==> config.mk <==
export PLATFORM = asap7
export DESIGN_NAME = ds_rr_arbiter
export DESIGN_NICKNAME = d
export VERILOG_FILES = /design/src/rtl/ds_rr_arbiter.sv
export SDC_FILE = /design/constraint.sdc
export NUM_CORES = 1
export LEC_CHECK = 0
export CORE_ASPECT_RATIO = 1.4
export CORE_MARGIN = 1
export CORE_UTILIZATION = 40
export CORNER = BC
export CTS_CLUSTER_DIAMETER = 40
export CTS_CLUSTER_SIZE = 16
export DETAILED_ROUTE_END_ITERATION = 7
export DONT_BUFFER_PORTS = 1
export HOLD_SLACK_MARGIN = 2.0
export PLACE_DENSITY = 0.57
export REMOVE_ABC_BUFFERS = 1
export SYNTH_ARGS = -nofsm -noshare
export SYNTH_HDL_FRONTEND = slang
export SYNTH_SLANG_ARGS = --single-unit
export TNS_END_PERCENT = 1
==> constraint.sdc <==
# times in ps, capacitances in fF
create_clock -name clk -period 240 [get_ports clk]
set_input_delay 24 -clock clk [delete_from_list [all_inputs] [get_ports clk]]
set_output_delay 24 -clock clk [all_outputs]
set_load 1 [all_outputs]
==> src/rtl/ds_rr_arbiter.sv <==
// Packet-aware round-robin arbiter for DataStream inputs.
// A packet keeps its grant until its eop beat; the output has one register stage.
module ds_rr_arbiter #(
    parameter  int unsigned WIDTH = 8,
    parameter  int unsigned PORTS = 4,
    localparam int unsigned SELW  = (PORTS > 1) ? $clog2(PORTS) : 1
) (
    input  logic                         reset,
    input  logic                         clk,
    input  logic [PORTS-1:0][WIDTH-1:0]  i_dat,
    input  logic [PORTS-1:0]             i_val,
    input  logic [PORTS-1:0]             i_eop,
    output logic [PORTS-1:0]             i_rdy,
    output logic [WIDTH-1:0]             o_dat,
    output logic                         o_val,
    output logic                         o_eop,
    output logic [SELW-1:0]              o_sel,
    input  logic                         o_rdy
);

    typedef enum logic {
        IDLE = 1'b0,
        BUSY = 1'b1
    } mode_e;

    mode_e            mode_q, mode_d;
    logic [SELW-1:0]  gnt_q, gnt_d;
    logic [SELW-1:0]  ptr_q, ptr_d;
    logic [WIDTH-1:0] o_dat_q, o_dat_d;
    logic             o_val_q, o_val_d;
    logic             o_eop_q, o_eop_d;
    logic [SELW-1:0]  o_sel_q, o_sel_d;

    logic             found_c;
    logic [SELW-1:0]  sel_c;
    logic [SELW-1:0]  cur_c;
    logic [SELW-1:0]  nxt_c;
    logic             cur_val_c;
    logic             stage_rdy_c;
    logic             xfer_c;

    // First valid port, searching upward from ptr with wrap-around
    always_comb begin
        int unsigned idx;
        found_c = 1'b0;
        sel_c   = '0;
        idx     = 0;
        for (int unsigned k = 0; k < PORTS; k++) begin
            idx = 32'(ptr_q) + k;
            if (idx >= PORTS) begin
                idx = idx - PORTS;
            end
            if (!found_c && i_val[SELW'(idx)]) begin
                found_c = 1'b1;
                sel_c   = SELW'(idx);
            end
        end
    end

    // Grant, ready generation, packet tracking and output stage load
    always_comb begin
        mode_d  = mode_q;
        gnt_d   = gnt_q;
        ptr_d   = ptr_q;
        o_dat_d = o_dat_q;
        o_val_d = o_val_q;
        o_eop_d = o_eop_q;
        o_sel_d = o_sel_q;
        i_rdy   = '0;

        stage_rdy_c = o_rdy | ~o_val_q;
        cur_c       = (mode_q == BUSY) ? gnt_q : sel_c;
        cur_val_c   = (mode_q == BUSY) ? i_val[gnt_q] : found_c;
        nxt_c       = (32'(cur_c) == PORTS - 1) ? '0 : cur_c + SELW'(1);

        // In BUSY the grant holds even through bubbles, so ready is offered regardless of valid
        if (reset && ((mode_q == BUSY) || found_c)) begin
            i_rdy[cur_c] = stage_rdy_c;
        end
        xfer_c = reset & cur_val_c & stage_rdy_c;

        if (stage_rdy_c) begin
            o_val_d = xfer_c;
            if (xfer_c) begin
                o_dat_d = i_dat[cur_c];
                o_eop_d = i_eop[cur_c];
                o_sel_d = cur_c;
            end
        end

        if (xfer_c) begin
            if (i_eop[cur_c]) begin
                mode_d = IDLE;
                ptr_d  = nxt_c;
            end else begin
                mode_d = BUSY;
                gnt_d  = cur_c;
            end
        end
    end

    always_ff @(posedge clk) begin
        if (!reset) begin
            mode_q  <= IDLE;
            gnt_q   <= '0;
            ptr_q   <= '0;
            o_dat_q <= '0;
            o_val_q <= 1'b0;
            o_eop_q <= 1'b0;
            o_sel_q <= '0;
        end else begin
            mode_q  <= mode_d;
            gnt_q   <= gnt_d;
            ptr_q   <= ptr_d;
            o_dat_q <= o_dat_d;
            o_val_q <= o_val_d;
            o_eop_q <= o_eop_d;
            o_sel_q <= o_sel_d;
        end
    end

    assign o_dat = o_dat_q;
    assign o_val = o_val_q;
    assign o_eop = o_eop_q;
    assign o_sel = o_sel_q;

endmodule
==> asap7_excerpts/config.mk <==
# Excerpt of asap7/config.mk
# The design's config.mk overrides what is set with ?=.
export DONT_USE_CELLS          = *x1p*_ASAP7* *xp*_ASAP7*
export DONT_USE_CELLS          += SDF* ICG*
export MIN_ROUTING_LAYER       ?= M2
export MIN_CLK_ROUTING_LAYER   ?= M4
export MAX_ROUTING_LAYER       ?= M7
==> asap7_excerpts/tech.lef <==
# Excerpt of asap7/lef/asap7_tech_1x_201209.lef
LAYER M2
  TYPE ROUTING ;
  DIRECTION HORIZONTAL ;
  WIDTH 0.018 ;
  PITCH 0.045 0.036 ;
END M2
LAYER M3
  TYPE ROUTING ;
  DIRECTION VERTICAL ;
  PITCH 0.036 ;
  WIDTH 0.018 ;
END M3
LAYER M4
  TYPE ROUTING ;
  DIRECTION HORIZONTAL ;
  PITCH 0.048 ;
  WIDTH 0.024 ;
END M4
LAYER M5
  TYPE ROUTING ;
  DIRECTION VERTICAL ;
  PITCH 0.048 ;
  WIDTH 0.024 ;
END M5
LAYER M6
  TYPE ROUTING ;
  DIRECTION HORIZONTAL ;
  PITCH 0.064 ;
  WIDTH 0.032 ;
END M6
LAYER M7
  TYPE ROUTING ;
  DIRECTION VERTICAL ;
  PITCH 0.064 ;
  WIDTH 0.032 ;
  TYPE ROUTING ;
  DIRECTION VERTICAL ;
END M7
# Excerpt of asap7/lef/asap7sc7p5t_28_R_1x_220121a.lef
SITE asap7sc7p5t
  CLASS CORE ;
  SIZE 0.054 BY 0.270 ;
END asap7sc7p5t
==> asap7_excerpts/setRC.tcl <==
# Excerpt of asap7/setRC.tcl
# Resistance in kohm and capacitance in fF, per um of wire. Final timing uses extracted values instead.
set_layer_rc -layer M2 -resistance 4.62311E-02 -capacitance 1.84542E-01
set_layer_rc -layer M3 -resistance 3.63251E-02 -capacitance 1.53955E-01
set_layer_rc -layer M4 -resistance 2.03083E-02 -capacitance 1.89434E-01
set_layer_rc -layer M5 -resistance 1.93005E-02 -capacitance 1.71593E-01
set_layer_rc -layer M6 -resistance 1.18619E-02 -capacitance 1.76146E-01
set_layer_rc -layer M7 -resistance 1.25311E-02 -capacitance 1.47030E-01
set_wire_rc -signal -resistance 3.23151E-02 -capacitance 1.73323E-01
set_wire_rc -clock -resistance 5.13971E-02 -capacitance 1.44549E-01
==> asap7_excerpts/cells.lib <==
/* An excerpt, not the whole library; the values are those that the flow read. Cells: for some kinds
   of gate, the type with the most instances after synthesis of run 1. It also covers part of the
   worst setup path after layout of run 1. Some of that path's arcs have their delay table, in full.
   Units and nominal conditions, the same in each file, are given once. Everything else is left out.
   */
/* asap7/lib/NLDM/asap7sc7p5t_AO_RVT_FF_nldm_211120.lib.gz */
library (asap7sc7p5t_AO_RVT_FF_nldm_211120) {
  delay_model : table_lookup;
  capacitive_load_unit (1,ff);
  leakage_power_unit : "1pW";
  time_unit : "1ps";
  voltage_unit : "1V";
  nom_temperature : 0;
  nom_voltage : 0.77;
  operating_conditions (PVT_0P77V_0C) {
    process : 1;
    temperature : 0;
    voltage : 0.77;
  }
  cell (AO21x1_ASAP7_75t_R) {
    area : 0.08748;
    leakage_power () {
      value : 82.0151;
    }
    pin (Y) {
      direction : output;
      function : "(A1 * A2) + (B)";
      max_capacitance : 46.08;
    }
    pin (A1) {
      direction : input;
      capacitance : 0.620008;
    }
    pin (A2) {
      direction : input;
      capacitance : 0.634173;
    }
    pin (B) {
      direction : input;
      capacitance : 0.634463;
    }
  }
}
/* asap7/lib/NLDM/asap7sc7p5t_INVBUF_RVT_FF_nldm_220122.lib.gz */
library (asap7sc7p5t_INVBUF_RVT_FF_nldm_211120) {
  lu_table_template (delay_template_7x7_x1) {
    variable_1 : input_net_transition;
    variable_2 : total_output_net_capacitance;
  }
  cell (INVx1_ASAP7_75t_R) {
    area : 0.04374;
    leakage_power () {
      value : 32.6162;
    }
    pin (Y) {
      direction : output;
      function : "!A";
      max_capacitance : 46.08;
      timing () {
        related_pin : "A";
        timing_sense : negative_unate;
        timing_type : combinational;
        cell_rise (delay_template_7x7_x1) {
          index_1 ("5, 10, 20, 40, 80, 160, 320");
          index_2 ("0.72, 1.44, 2.88, 5.76, 11.52, 23.04, 46.08");
          values ( \
            "5.14806, 7.10554, 10.9386, 18.4988, 33.611, 63.8098, 124.057", \
            "6.61307, 8.77241, 12.5882, 20.1878, 35.2695, 65.3812, 125.717", \
            "8.68634, 11.5546, 16.0743, 23.6779, 38.7117, 68.7532, 129.057", \
            "11.5826, 15.3862, 21.4407, 30.6086, 45.8807, 76.0423, 136.01", \
            "15.5679, 20.7902, 28.861, 41.2033, 59.6935, 89.9615, 149.886", \
            "21.3729, 28.3053, 39.0587, 55.8996, 80.5968, 117.616, 178.899", \
            "30.1036, 39.2435, 53.6985, 75.924, 109.691, 159.007, 233.942" \
          );
        }
      }
    }
    pin (A) {
      direction : input;
      capacitance : 0.683716;
    }
  }
}
/* asap7/lib/NLDM/asap7sc7p5t_SIMPLE_RVT_FF_nldm_211120.lib.gz */
library (asap7sc7p5t_SIMPLE_RVT_FF_nldm_250407) {
  lu_table_template (delay_template_7x7) {
    variable_1 : input_net_transition;
    variable_2 : total_output_net_capacitance;
  }
  cell (AND3x1_ASAP7_75t_R) {
    area : 0.08748;
    pin (Y) {
      direction : output;
      function : "(A * B * C)";
      max_capacitance : 46.08;
      timing () {
        related_pin : "B";
        timing_sense : positive_unate;
        timing_type : combinational;
        cell_rise (delay_template_7x7) {
          index_1 ("5, 10, 20, 40, 80, 160, 320");
          index_2 ("0.72, 1.44, 2.88, 5.76, 11.52, 23.04, 46.08");
          values ( \
            "16.7725, 19.377, 23.8259, 31.8249, 47.072, 77.2787, 137.556", \
            "17.7186, 20.3156, 24.7689, 32.771, 48.0234, 78.2219, 138.515", \
            "19.5793, 22.1907, 26.653, 34.652, 49.9277, 80.1295, 140.418", \
            "22.2795, 24.9614, 29.5257, 37.6974, 53.023, 83.2383, 143.532", \
            "26.2325, 28.9676, 33.5729, 41.7565, 57.2065, 87.5833, 147.897", \
            "31.7725, 34.6854, 39.4779, 47.7063, 63.1082, 93.4879, 153.993", \
            "39.2848, 42.629, 47.7858, 56.3258, 71.9671, 102.407, 162.912" \
          );
        }
      }
    }
    pin (A) {
      direction : input;
      capacitance : 0.653322;
    }
    pin (B) {
      direction : input;
      capacitance : 0.612447;
    }
    pin (C) {
      direction : input;
      capacitance : 0.645417;
    }
  }
}
/* asap7/lib/NLDM/asap7sc7p5t_SEQ_RVT_FF_nldm_220123.lib */
library (asap7sc7p5t_SEQ_RVT_FF_nldm_220123) {
  cell (DFFHQNx1_ASAP7_75t_R) {
    area : 0.2916;
    leakage_power () {
      value : 150.698;
    }
    pin (QN) {
      direction : output;
      function : "IQN";
      max_capacitance : 46.08;
    }
    pin (CLK) {
      direction : input;
      capacitance : 0.52201;
    }
    pin (D) {
      direction : input;
      capacitance : 0.62135;
    }
    ff (IQN,IQNN) {
      clocked_on : "CLK";
      next_state : "!D";
    }
  }
}
# After elaboration in Yosys (flattened, before gate mapping)
# Index checks and enable logic that the tools add are counted.
# totals
register_bits,17
latchBits,0
ram_bits,0
mem_bits_ro,0
output_inout_bits,16
mem_count,0
# op_classes
addsub,8
multipliers,0
div_mod_pow,0
magnitude_cmp,11
eq_ne,1
n_shift,0
n_mux,33
bitwise_logic,6
reduce_logical,12
# op_table
cell,count
2-bit two-way mux,10
"2-bit by 3-bit < comparator with 1-bit output, second input constant",6
8-bit binary-select mux with 2-bit select,1
1-bit two-way mux,13
1-bit binary-select mux with 2-bit select,6
"3-bit >= comparator, second input constant",3
8-bit two-way mux,1
"2-bit by 1-bit subtractor with 2-bit output, second input constant",4
"2-bit by 2-bit adder with 3-bit output, second input constant",2
2-bit AND reduction,3
1-bit logical AND,5
4-bit bitwise AND,1
4-bit two-way mux,1
"2-bit by 1-bit adder with 3-bit output, second input constant",1
"2-bit by 3-bit >= comparator with 1-bit output, second input constant",1
1-bit zero test,3
"2-bit by 1-bit adder with 2-bit output, second input constant",1
1-bit bitwise AND,2
1-bit demux with 2-bit select,1
"2-bit equality test, second input constant",1
"2-bit by 1-bit >= comparator with 1-bit output, second input constant",1
1-bit inverter,2
1-bit logical OR,1
1-bit OR,1

# Longest topological paths before layout
# Gate-level depths: netlist of run 1.
# logic_depth
ltp_word,21
ltp_mapped,10
mapped_depth_nobuf,7

# Worst setup path before layout of run 1
# No wires, ideal clock.
# synth_timing
path_type,reg-to-reg
from,register mode_q
to,register ptr_q[1]
setup_time_ps,10.1
arrival_ps,211.7
setup_slack_ps,18.2
path_stages_with_launch,9
path_buffers,1
synth_period_minus_slack_ps,221.8
cell_sequence,DFFHQNx1 > INVx2 > OR5x1 > OA211x2 > OA21x2 > BUFx6f > AND2x4 > AO221x1 > OA211x2
# synth_between
elab_chain_cells,4
# synth_lines
element,line_no,text
start: declaration,26,"mode_e mode_q, mode_d;"
start signal: assignment,112,mode_q <= mode_d;
2-bit two-way mux or 1-bit two-way mux (tied branches),"72, 73",
1-bit binary-select mux with 2-bit select or 1-bit bitwise AND (tied branches),"92, 80",
1-bit two-way mux (not written as such) or 1-bit bitwise AND (tied branches),"92, 80",
2-bit AND reduction (no source line),--,
end signal: assignment,114,ptr_q <= ptr_d;
end: declaration,28,"logic [SELW-1:0] ptr_q, ptr_d;"
# Several ways; a longest one is shown, not always the timed one. The select of a mux whose other input is x is not followed.
# A chain may end at the register's enable or synchronous reset.

# Final worst setup path of run 1
# layout_timing
from,register ptr_q[1]
to,output port i_rdy[3]
# layout_between
elab_chain_cells,21
# layout_lines
element,line_no,text
"parallel branches: the longest is 20 deep, another holds 2-bit by 1-bit adder with 3-bit output",--,
4-bit two-way mux *,77,if (reset && ((mode_q == BUSY) || found_c)) begin
end: declaration,13,"output logic [PORTS-1:0] i_rdy,"
# Every way passes the cells marked *. The select of a mux whose other input is x is not followed.

# Cells and area after synthesis of run 1, for the excerpt's cell types
# synth_cell_usage
cell,count,total_area_um2
AO21x1,22,1.925
INVx1,19,0.831
DFFHQNx1,17,4.957
AND3x1,6,0.525
other types (27),106,11.649
all cells,170,19.887

# Cell delays on the worst setup path of the routed design of run 1
# Extracted parasitics: loads include the wires, and delays are computed at the effective capacitance, not at the whole load.
# layout_launch
path_type,reg-to-output
launch_clock_arrival_ps,32.2
# layout_path_arcs
cell,arc,edge_in_out,input_wire_delay_ps,input_transition_ps,fanout,load_fF,cell_delay_ps,out_arrival_ps
DFFHQNx1,CLK -> QN,rise -> fall,0.0,21.3,4,3.58,48.1,80.2
INVx1,A -> Y,fall -> rise,0.2,28.9,3,2.44,16.8,97.2
OA21x2,B -> Y,rise -> rise,0.2,21.6,1,0.71,17.9,115.3
AO221x1,B2 -> Y,rise -> rise,0.1,7.2,3,4.51,28.3,143.7
AND3x1,A -> Y,rise -> rise,0.7,32.7,2,2.03,26.4,170.9
BUFx3,A -> Y,rise -> rise,0.1,17.6,3,2.55,16.4,187.4
AND3x1,B -> Y,rise -> rise,0.2,8.7,1,1.64,20.6,208.1
# layout_capture
arrival_ps,208.4
t_required_ps,216.0
setup_slack_ps,7.6

==> impl_metrics.ini, run 1 <==
[outcome]
outcome = finished, final reports clean

[finish]
area_growth_pct = 11.58
antenna_cells = 0
multi_input_area_um2 = 13.15
fillers = 254
seq_area_um2 = 4.957
drive_above_1_share = 0.3051
final_area_um2 = 22.19
nets = 221

[global_routing]
grt_pass1_vias = 1611
grt.overflow.total = 0
grt_pass1_wl_um = 752
track_usage = 0.07338
grt_max_degree = 17

[placement]
numPortBuffers = 0
place_area_um2 = 21.14
place.gp.congestion = 0.5396
place.detailed.hpwl_um = 379

[routing]
dr.max_layer_used = M5
dr.pass1.iters = 2
m4_wirelength_um = 55
drt_wl_total_um = 481
drtIter0Drc = 53
routed-wl-m3_um = 242
wl_m2_um = 150
drc = 0
num_vias = 1591
wl_per_cell_um = 2.030
ant_nets = 0
via_per_inst = 6.713

[timing]
finalHoldViolCount = 0
slew_headroom = 0.8647
layout_min_cycle_time_ps = 232.4
setup_viol = 0
rsz0062_at_grt = no
min_period_over_period = 0.9682
setup_tns_ps = 0
max_clock_freq_mhz = 4304
whs_ps = 3.276
worst_pin_slew_ps = 43.30
skew_ps = 2.121
drv_slew = 0

[floorplan]
row_count = 30
die_w_um = 7.959
fp.dieArea_um2 = 82.32
start_util = 0.4171
core_area_um2 = 47.68
ios = 59
die_h_um = 10.34

[clocking]
htreeDepth = 1
cts_buffer_depth = 2
cts_sinks = 17
clockRootBuffer = BUFx2
clk_pin_slew_ps = 22
cts_buffers = 3
cts_tree = built
clkLatencyLatePin_ps = 33

[synthesis]
synth_cells = 170
seq_area_frac_synth = 0.2493
netlist_area_um2 = 19.89
yosysWarnings = 1
avgSynthCellArea_um2 = 0.1170
async_flop_share = 0
synth_cell_types = 31
ys_ff_latch = 17
yosys_most_used_dff = DFFHQNx1

[hold_path]
min_path_type = input pin to flip-flop

[worst_setup_path]
crit_path_top_delay_cell = DFFHQNx1
crit_required_ps = 216
crit_path_max_incr_delay_ps = 48
worstPathCellList = INVx1 -> OA21x2 -> AO221x1 -> AND3x1 -> BUFx3 -> AND3x1
setup.worst_path.start_class = flip-flop
crit_fanout = 4
end_kind = output port
cpMostUsedCell = AND3x1
criticalPathCategory = flip-flop to output port
arrival_ps = 208

[power]
irDropWorstVdd_mv = 9.215
p_leak_uw = 0.01302
p_per_area_nw_per_um2 = 27130

[run]
drv_cap = 0
==> what timing repair did <==
action,in CTS,in global routing
endpoints found under the setup margin,2,3
hold buffers,5,0
pin swaps,1,0
setup buffers,2,1
endpoints found under the hold margin,13,0
resized for setup,0,1
==> critical path: cells and delay by family (launching register included) <==
kind,cells,cell delay [ps]
AOI/OAI and AO/OA,2,46
and+or+nand+nor,2,47
DFF,1,48
buffers and inverters,2,33
==> per-stage QoR <==
| step | utilization | total power, uW | std cells | setup slack (ps) |
|---|---|---|---|---|
| finish | 0.4654 | 602.1 | 237 | 7.637 |
| global route | 0.4654 | 625.4 | 237 | 1.157 |
| CTS | 0.4609 | 598.9 | 236 | 2.323 |
| detailed placement | 0.4434 | 531.5 | 225 | 10.44 |
| global placement | 0.4434 | 528.1 | 225 | 12.28 |
| floorplan | - | 481.1 | 159 | -6.695 |
==> per-layer routing <==
metal / track usage / vias to the layer above
M3: 0.1499 / 111
M2: 0.1342 / 820
M4: 0.03499 / 25
M7: 0 / -
M6: 0 / 0
M5: 0.03804 / 0
M1: - / 635
==> path summary, 6_finish.rpt <==
kind                                            start  cells past startpoint  slack, ps                    end
worst max-delay path            ptr_q[1]$_SDFFE_PN0P_                      6          8               i_rdy[3]
worst min-delay path                            reset                      3          3  gnt_q[0]$_SDFFE_PN0P_
worst max register to register    mode_q$_SDFFE_PN0P_                      7         18  ptr_q[0]$_SDFFE_PN0P_
worst min register to register  o_dat[3]$_SDFFE_PN0P_                      2         53  o_dat[3]$_SDFFE_PN0P_
==> power breakdown <==
part | leakage, uW | switching (uW) | internal (uW)
clock | 0.000174 | 33.7 | 22.3
combinational | 0.0101 | 182 | 184
sequential | 0.00276 | 24.1 | 155
total | 0.0130 | 240 | 362
==> sequential cells by signal, indices dropped and copies added, names as in the netlist <==
register and cells:
o_sel 2, gnt_q 2, o_val 1, o_dat 8
o_eop 1, mode_q 1, ptr_q 2
==> area by class of cell <==
type,instances,area share
Clock buffer,4,0.01314
Inverter,20,0.04008
Multi-Input combinational cell,122,0.5926
Sequential cell,17,0.2234
Tap cell,60,0.07884
Timing Repair Buffer,14,0.05191
==> cells in the mapped netlist (2+ instances only) <==
cell type | number | area (um2)
AO21x1 | 22 | 1.925
INVx1 | 19 | 0.8311
DFFHQNx1 | 17 | 4.957
AND4x1 | 16 | 1.633
OA21x2 | 14 | 1.429
NOR2x1 | 13 | 1.137
AO22x1 | 8 | 1.050
OA211x2 | 8 | 0.9331
AND3x1 | 6 | 0.5249
BUFx2 | 6 | 0.4374
AND2x2 | 5 | 0.4374
NAND2x1 | 5 | 0.4374
AO221x1 | 4 | 0.5832
OR3x1 | 3 | 0.2624
AND2x4 | 2 | 0.2916
AOI21x1 | 2 | 0.2333
AOI22x1 | 2 | 0.2916
BUFx3 | 2 | 0.1750
BUFx6f | 2 | 0.2916
OA31x2 | 2 | 0.4374
OAI21x1 | 2 | 0.2333
==> placed cells by master, fill, tap and decap left out, types with 2 or more instances in the layout <==
master and n:
AND3x1 6, DFFHQNx1 17, OAI21x1 2, OA211x2 8, AOI21x1 2, AND4x1 16
AO22x1 8, AND2x4 2, NAND2x1 5, OR3x1 3, AOI22x1 2, BUFx3 9
BUFx2 9, AO221x1 4, AND2x2 5, OA21x2 14, INVx1 19, AO21x1 22
OA31x2 2, NOR2x1 13
==> kinds of logic after synthesis <==
family	synth area share
buffers and inverters	0.09604
flip-flops	0.2493
AND/OR/NAND/NOR	0.2757
XOR/XNOR	0.008065
AO/OA/AOI/OAI	0.3710
Note: power is estimated with default switching activity, not from simulation.
==> inputs of run 2 (changes only) <==
--- a/config.mk
+++ b/config.mk
@@ -16,6 +16,8 @@
 export HOLD_SLACK_MARGIN = 2.0
 export PLACE_DENSITY = 0.57
 export REMOVE_ABC_BUFFERS = 1
+export SKIP_LAST_GASP = 1
+export SLEW_MARGIN = 0
 export SYNTH_ARGS = -nofsm -noshare
 export SYNTH_HDL_FRONTEND = slang
 export SYNTH_SLANG_ARGS = --single-unit
==> constraint.sdc (replaced) <==
# times in ps, capacitances in fF
create_clock -name clk -period 274 [get_ports clk]
set_input_delay 27.4 -clock clk [delete_from_list [all_inputs] [get_ports clk]]
set_output_delay 27.4 -clock clk [all_outputs]
set_load 1 [all_outputs]
==> impl_metrics.ini, run 2 (synthesized netlist as in run 1, its figures left out) <==
[routing]
via_per_inst = 6.886
m4_wirelength_um = 59
wl_m2_um = 144
routed-wl-m3_um = 232
num_vias = 1577
drc = 0
ant_nets = 0
wl_per_cell_um = 2.000
drtIter0Drc = 35
dr.pass1.iters = 4
drt_wl_total_um = 458

[floorplan]
ios = 59
row_count = 30
core_area_um2 = 47.68
die_w_um = 7.959
die_h_um = 10.34
start_util = 0.4171
fp.dieArea_um2 = 82.32

[timing]
worst_pin_slew_ps = 57.92
setup_viol = 0
finalHoldViolCount = 0
min_period_over_period = 0.8996
skew_ps = 2.532
slew_headroom = 0.8190
max_clock_freq_mhz = 4057
layout_min_cycle_time_ps = 246.5
setup_tns_ps = 0
rsz0062_at_grt = no
drv_slew = 0

[worst_setup_path]
crit_start = ptr_q[0]$_SDFFE_PN0P_
r2r-end = ptr_q[1]$_SDFFE_PN0P_
end_kind = output port
worstPathCellList = INVx1 -> OR4x1 -> AO21x1 -> NAND3x2 -> AND3x1
r2r_start = mode_q$_SDFFE_PN0P_
setup.worst_path.start_class = flip-flop
crit_path_max_incr_delay_ps = 52
criticalPathCategory = flip-flop to output port
crit_path_top_delay_cell = DFFHQNx1
crit_fanout = 19
arrival_ps = 219
r2r_cells = 7
endpoint = i_rdy[1]
crit_required_ps = 247
r2r_slack_ps = 44

[placement]
place.detailed.hpwl_um = 368.9
place.gp.congestion = 0.5405
numPortBuffers = 0

[clocking]
cts_sinks = 17
cts_tree = built
cts_buffers = 3
clockRootBuffer = BUFx2
clk_pin_slew_ps = 23
htreeDepth = 1
cts_buffer_depth = 2
clkLatencyLatePin_ps = 33

[global_routing]
grt_pass1_wl_um = 727
grtUsagem4 = 0.03446
track_usage = 0.07012
grt_pass1_vias = 1598
grt.overflow.total = 0
use_m3 = 0.1521
grt_max_degree = 20
top_usage_layer = M3
m2_usage = 0.1235

[run]
drv_cap = 0

[power]
p_per_area_nw_per_um2 = 23570
p_leak_uw = 0.01237
irDropWorstVdd_mv = 8.778
fin_total_pwr_uw = 504.5

[hold_path]
min_path_type = input pin to flip-flop

[finish]
area_growth_pct = 7.625
final_cell_mix = 22 x AO21x1, 19 x INVx1, 17 x DFFHQNx1, 16 x AND4x1, 14 x OA21x2
drive_above_1_share = 0.2663
nets = 213
antenna_cells = 0
final_common_cell = AO21x1
largest_reg_flops = 8

[outcome]
outcome = finished, final reports clean
-- run 2: what timing repair did --
item / in CTS / in global routing
gates resized for setup: 0 / 0
hold endpoints to repair: 13 / 0
hold buffers: 2 / 0
setup buffers: 0 / 0
-- run 2: routing by layer --
| metal | vias up | share of wire |
|---|---|---|
| M1 | 620 | - |
| M2 | 827 | 0.31 |
| M3 | 108 | 0.51 |
| M4 | 22 | 0.13 |
| M5 | 0 | 0.048 |
| M6 | 0 | 0 |
| M7 | - | 0 |
-- run 2: worst min path at each step --
stage / start / endpoint / slack [ps] / depth (start not counted)
after floorplan: reset / o_dat[0]$_SDFFE_PN0P_ / 28 / 1
final: i_eop[0] / gnt_q[0]$_SDFFE_PN0P_ / 6 / 3
after detailed placement: reset / o_dat[6]$_SDFFE_PN0P_ / 29 / 1
after global routing: reset / o_eop$_SDFFE_PN0P_ / 5 / 1
after global placement: reset / o_dat[0]$_SDFFE_PN0P_ / 29 / 1
after CTS: reset / o_eop$_SDFFE_PN0P_ / 5 / 1
-- run 2: worst max-delay path: cells and delay by family (launching register included) --
kind	cells	cell delay [ps]
and+or+nand+nor	3	90
DFF	1	52
AOI/OAI and AO/OA	1	25
buffers and inverters	1	15
-- run 2: through the flow --
step,setup slack [ps],instance area [um2],std cells,util,hold slack [ps]
2_1_floorplan,27.31,18.87,159,-,27.63
3_3_place_gp,44.97,20.97,223,0.4398,29.18
3_5_place_dp,40.84,20.97,223,0.4398,29.13
4_1_cts,27.85,21.40,229,0.4489,4.606
5_1_grt,20.02,21.40,229,0.4489,4.614
6_report,27.51,21.40,229,0.4489,5.566
-- run 2: cell type report --
type	instances	area (um2)
clock buffers	4	0.2916
fillers	270	26.27
inverters	20	0.8894
multi-input cells	122	13.02
flip-flops and latches	17	4.957
well taps	60	1.750
repair buffers	6	0.4957
-- run 2: power breakdown --
group | switching (uW) | total (uW) | internal, uW
clock | 30.4 | 49.9 | 19.5
combinational | 153 | 297 | 144
sequential | 22.3 | 158 | 136
total | 205 | 505 | 299
==> inputs of run 3 (changes only) <==
--- a/config.mk
+++ b/config.mk
@@ -5,6 +5,9 @@
 export SDC_FILE = /design/constraint.sdc
 export NUM_CORES = 1
 export LEC_CHECK = 0
+export ABC_AREA = 1
+export CELL_PAD_IN_SITES_DETAIL_PLACEMENT = 1
+export CELL_PAD_IN_SITES_GLOBAL_PLACEMENT = 2
 export CORE_ASPECT_RATIO = 1.4
 export CORE_MARGIN = 1
 export CORE_UTILIZATION = 40
@@ -14,7 +17,7 @@
 export DETAILED_ROUTE_END_ITERATION = 7
 export DONT_BUFFER_PORTS = 1
 export HOLD_SLACK_MARGIN = 2.0
-export PLACE_DENSITY = 0.57
+export PLACE_DENSITY = 0.86
 export REMOVE_ABC_BUFFERS = 1
 export SKIP_LAST_GASP = 1
 export SLEW_MARGIN = 0
==> impl_metrics.ini, run 3 <==
[outcome]
outcome = finished with violations
violations = negative setup slack

[clocking]
htreeDepth = 1
cts_buffers = 3
clk_pin_slew_ps = 22
cts_tree = built
clockRootBuffer = BUFx2
clkLatencyLatePin_ps = 33
cts_buffer_depth = 2
cts_sinks = 17

[finish]
final_area_um2 = 31.97
largest_reg_flops = 8
nets = 319
fillers = 491
area_growth_pct = 20.30
final_cell_mix = 35 x BUFx3, 31 x INVx1, 30 x AOI21x1, 21 x NOR2x1
final_common_cell = BUFx3
drive_above_1_share = 0.4000
antenna_cells = 0

[power]
intPower_uw = 625.7
p_seq_frac = 0.153
switching_share = 0.4674
p_sw_uw = 549.2
p_per_area_nw_per_um2 = 36750
clkPwrFrac = 0.042
p_comb_frac = 0.805
p_leak_uw = 0.02107
irDropWorstVdd_mv = 7.681
fin_total_pwr_uw = 1175

[timing]
layout_setup_ws_ps = -4.950
whs_ps = 9.559
worst_pin_slew_ps = 66.74
min_period_over_period = 1.018
layout_min_cycle_time_ps = 279.0
setup_viol = 5
finalHoldViolCount = 0
skew_ps = 2.178
max_clock_freq_mhz = 3585
setup_tns_ps = -15.12
drv_slew = 0
rsz0062_at_grt = yes
slew_headroom = 0.7914

[worst_setup_path]
crit_fanout = 5
r2r_cells = 14
setup.worst_path.start_class = flip-flop
crit_required_ps = 247
r2r_slack_ps = -0.4
r2r-end = mode_q$_SDFFE_PN0P_
criticalPathCategory = flip-flop to output port
r2r_start = ptr_q[0]$_SDFFE_PN0P_
end_kind = output port
arrival_ps = 252

[synthesis]
netlist_area_um2 = 26.58
yosys_most_used_dff = DFFHQNx1
yosysWarnings = 1
synth_top_area_cell = DFFHQNx1
seq_area_frac_synth = 0.1865
synth_cell_types = 26
ys_ff_latch = 17
async_flop_share = 0
synth_commonest_cells = 31 x INVx1, 30 x AOI21x1, 22 x NOR2x1
synth_cells = 239
synthTopCellsByArea = DFFHQNx1 19%, AOI21x1 13%, OAI21x1 7.9%
avgSynthCellArea_um2 = 0.1112
yosysMostFrequentCell = INVx1
synth.top_cell.area_share = 0.1865

[floorplan]
start_util = 0.4101
die_h_um = 11.65
core_area_um2 = 64.81
fp.dieArea_um2 = 103.5
row_count = 35
die_w_um = 8.889
ios = 59

[global_routing]
grt_pass1_wl_um = 980
track_usage = 0.07449
grt.overflow.total = 0
grt_pass1_vias = 2162
grt_max_degree = 13

[routing]
wl_per_cell_um = 1.713
ant_nets = 0
dr.pass1.iters = 3
drc = 0
num_vias = 1967
via_per_inst = 5.701
drtIter0Drc = 17
drt_wl_total_um = 591

[hold_path]
min_path_type = input pin to flip-flop
hold_depth = 3
whs_endpoint = o_dat[6]$_SDFFE_PN0P_
hp-start = i_dat[14]

[placement]
post-place-ws_ps = 0.7520
numPortBuffers = 0
place.detailed.hpwl_um = 490.7
place.gp.congestion = 0.5242
place_area_um2 = 30.09

[run]
drv_cap = 0
-- run 3: changes by cell type in the layout (fill, tap and decap cells not counted), moves of 14 or more --
cell     previous run  this run
AND4x1             16         0
OAI21x1             2        18
BUFx3               4        35
AOI21x1             2        30
NAND2x1             5        19
-- run 3: per-layer routing --
layer  global-route usage  vias to the layer above  routed length (um)
M1                      -                      834                   -
M6                      0                        0                   0
M3                 0.1763                       75                 324
M4                0.02502                       33                  34
M2                 0.1261                     1025                 190
M7                      0                        -                   0
M5                0.03020                        0                  41
-- run 3: worst max-delay path by stage --
stage	slack [ps]	startpoint	end
detailed placement	0.8	ptr_q[0]$_SDFFE_PN0P_	ptr_q[0]$_SDFFE_PN0P_
global placement	3	ptr_q[0]$_SDFFE_PN0P_	ptr_q[0]$_SDFFE_PN0P_
finish	-5	ptr_q[0]$_SDFFE_PN0P_	i_rdy[3]
global route	-12	ptr_q[0]$_SDFFE_PN0P_	i_rdy[3]
floorplan	-79	ptr_q[0]$_SDFFE_PN0P_	ptr_q[0]$_SDFFE_PN0P_
CTS	-5	ptr_q[0]$_SDFFE_PN0P_	i_rdy[3]
-- run 3: cell families after synthesis --
logic type	Yosys count	share of synthesized area
AND/OR/NAND/NOR	87	0.3335
XOR/XNOR	3	0.01865
AO/OA/AOI/OAI	85	0.3494
buffers and inverters	47	0.1119
flip-flops	17	0.1865
-- run 3: final cells by class --
cell class | count | area, um2 | share of cell area
Multi-Input combinational cell | 175 | 18.76 | 0.5869
Sequential cell | 17 | 4.972 | 0.1555
Timing Repair Buffer | 45 | 4.316 | 0.1350
Tap cell | 70 | 2.041 | 0.06384
Inverter | 34 | 1.589 | 0.04970
Clock buffer | 4 | 0.2916 | 0.009120
-- run 3: metrics by stage --
stage,std cells,utilization
after floorplan,226,-
after global placement,326,0.4643
after detailed placement,326,0.4643
after CTS,343,0.4880
after global routing,345,0.4934
final,345,0.4934
-- run 3: power groups by stage --
| stage | clock, uW | combinational [uW] | sequential, uW |
|---|---|---|---|
| after detailed placement | 0 | 871 | 184 |
| final | 49.3 | 945 | 180 |
| after global placement | 0 | 861 | 183 |
| after CTS | 49.9 | 947 | 181 |
| after global routing | 51.6 | 990 | 183 |
| after floorplan | 0 | 687 | 187 |
-- run 3: worst max-delay path, stage by stage (launching register included) --
cell and delay (ps):
DFFHQNx2 54, BUFx6f 21, XOR2x2 31, NAND2x2 10, NAND2x2 12, NAND2x2 12, INVx4 8, BUFx3 13
AOI21x1 7, OAI21x1 14, BUFx6f 15, AND3x1 19
-- run 3: what timing repair did --
item / 4_1_cts / 5_1_grt
endpoints found under the setup margin: 5 / 14
resized for setup: 6 / 2
setup buffers: 10 / 2
endpoints found under the hold margin: 5 / 0
hold buffers: 2 / 0
pin swaps: 5 / 4
cloned: 1 / 0
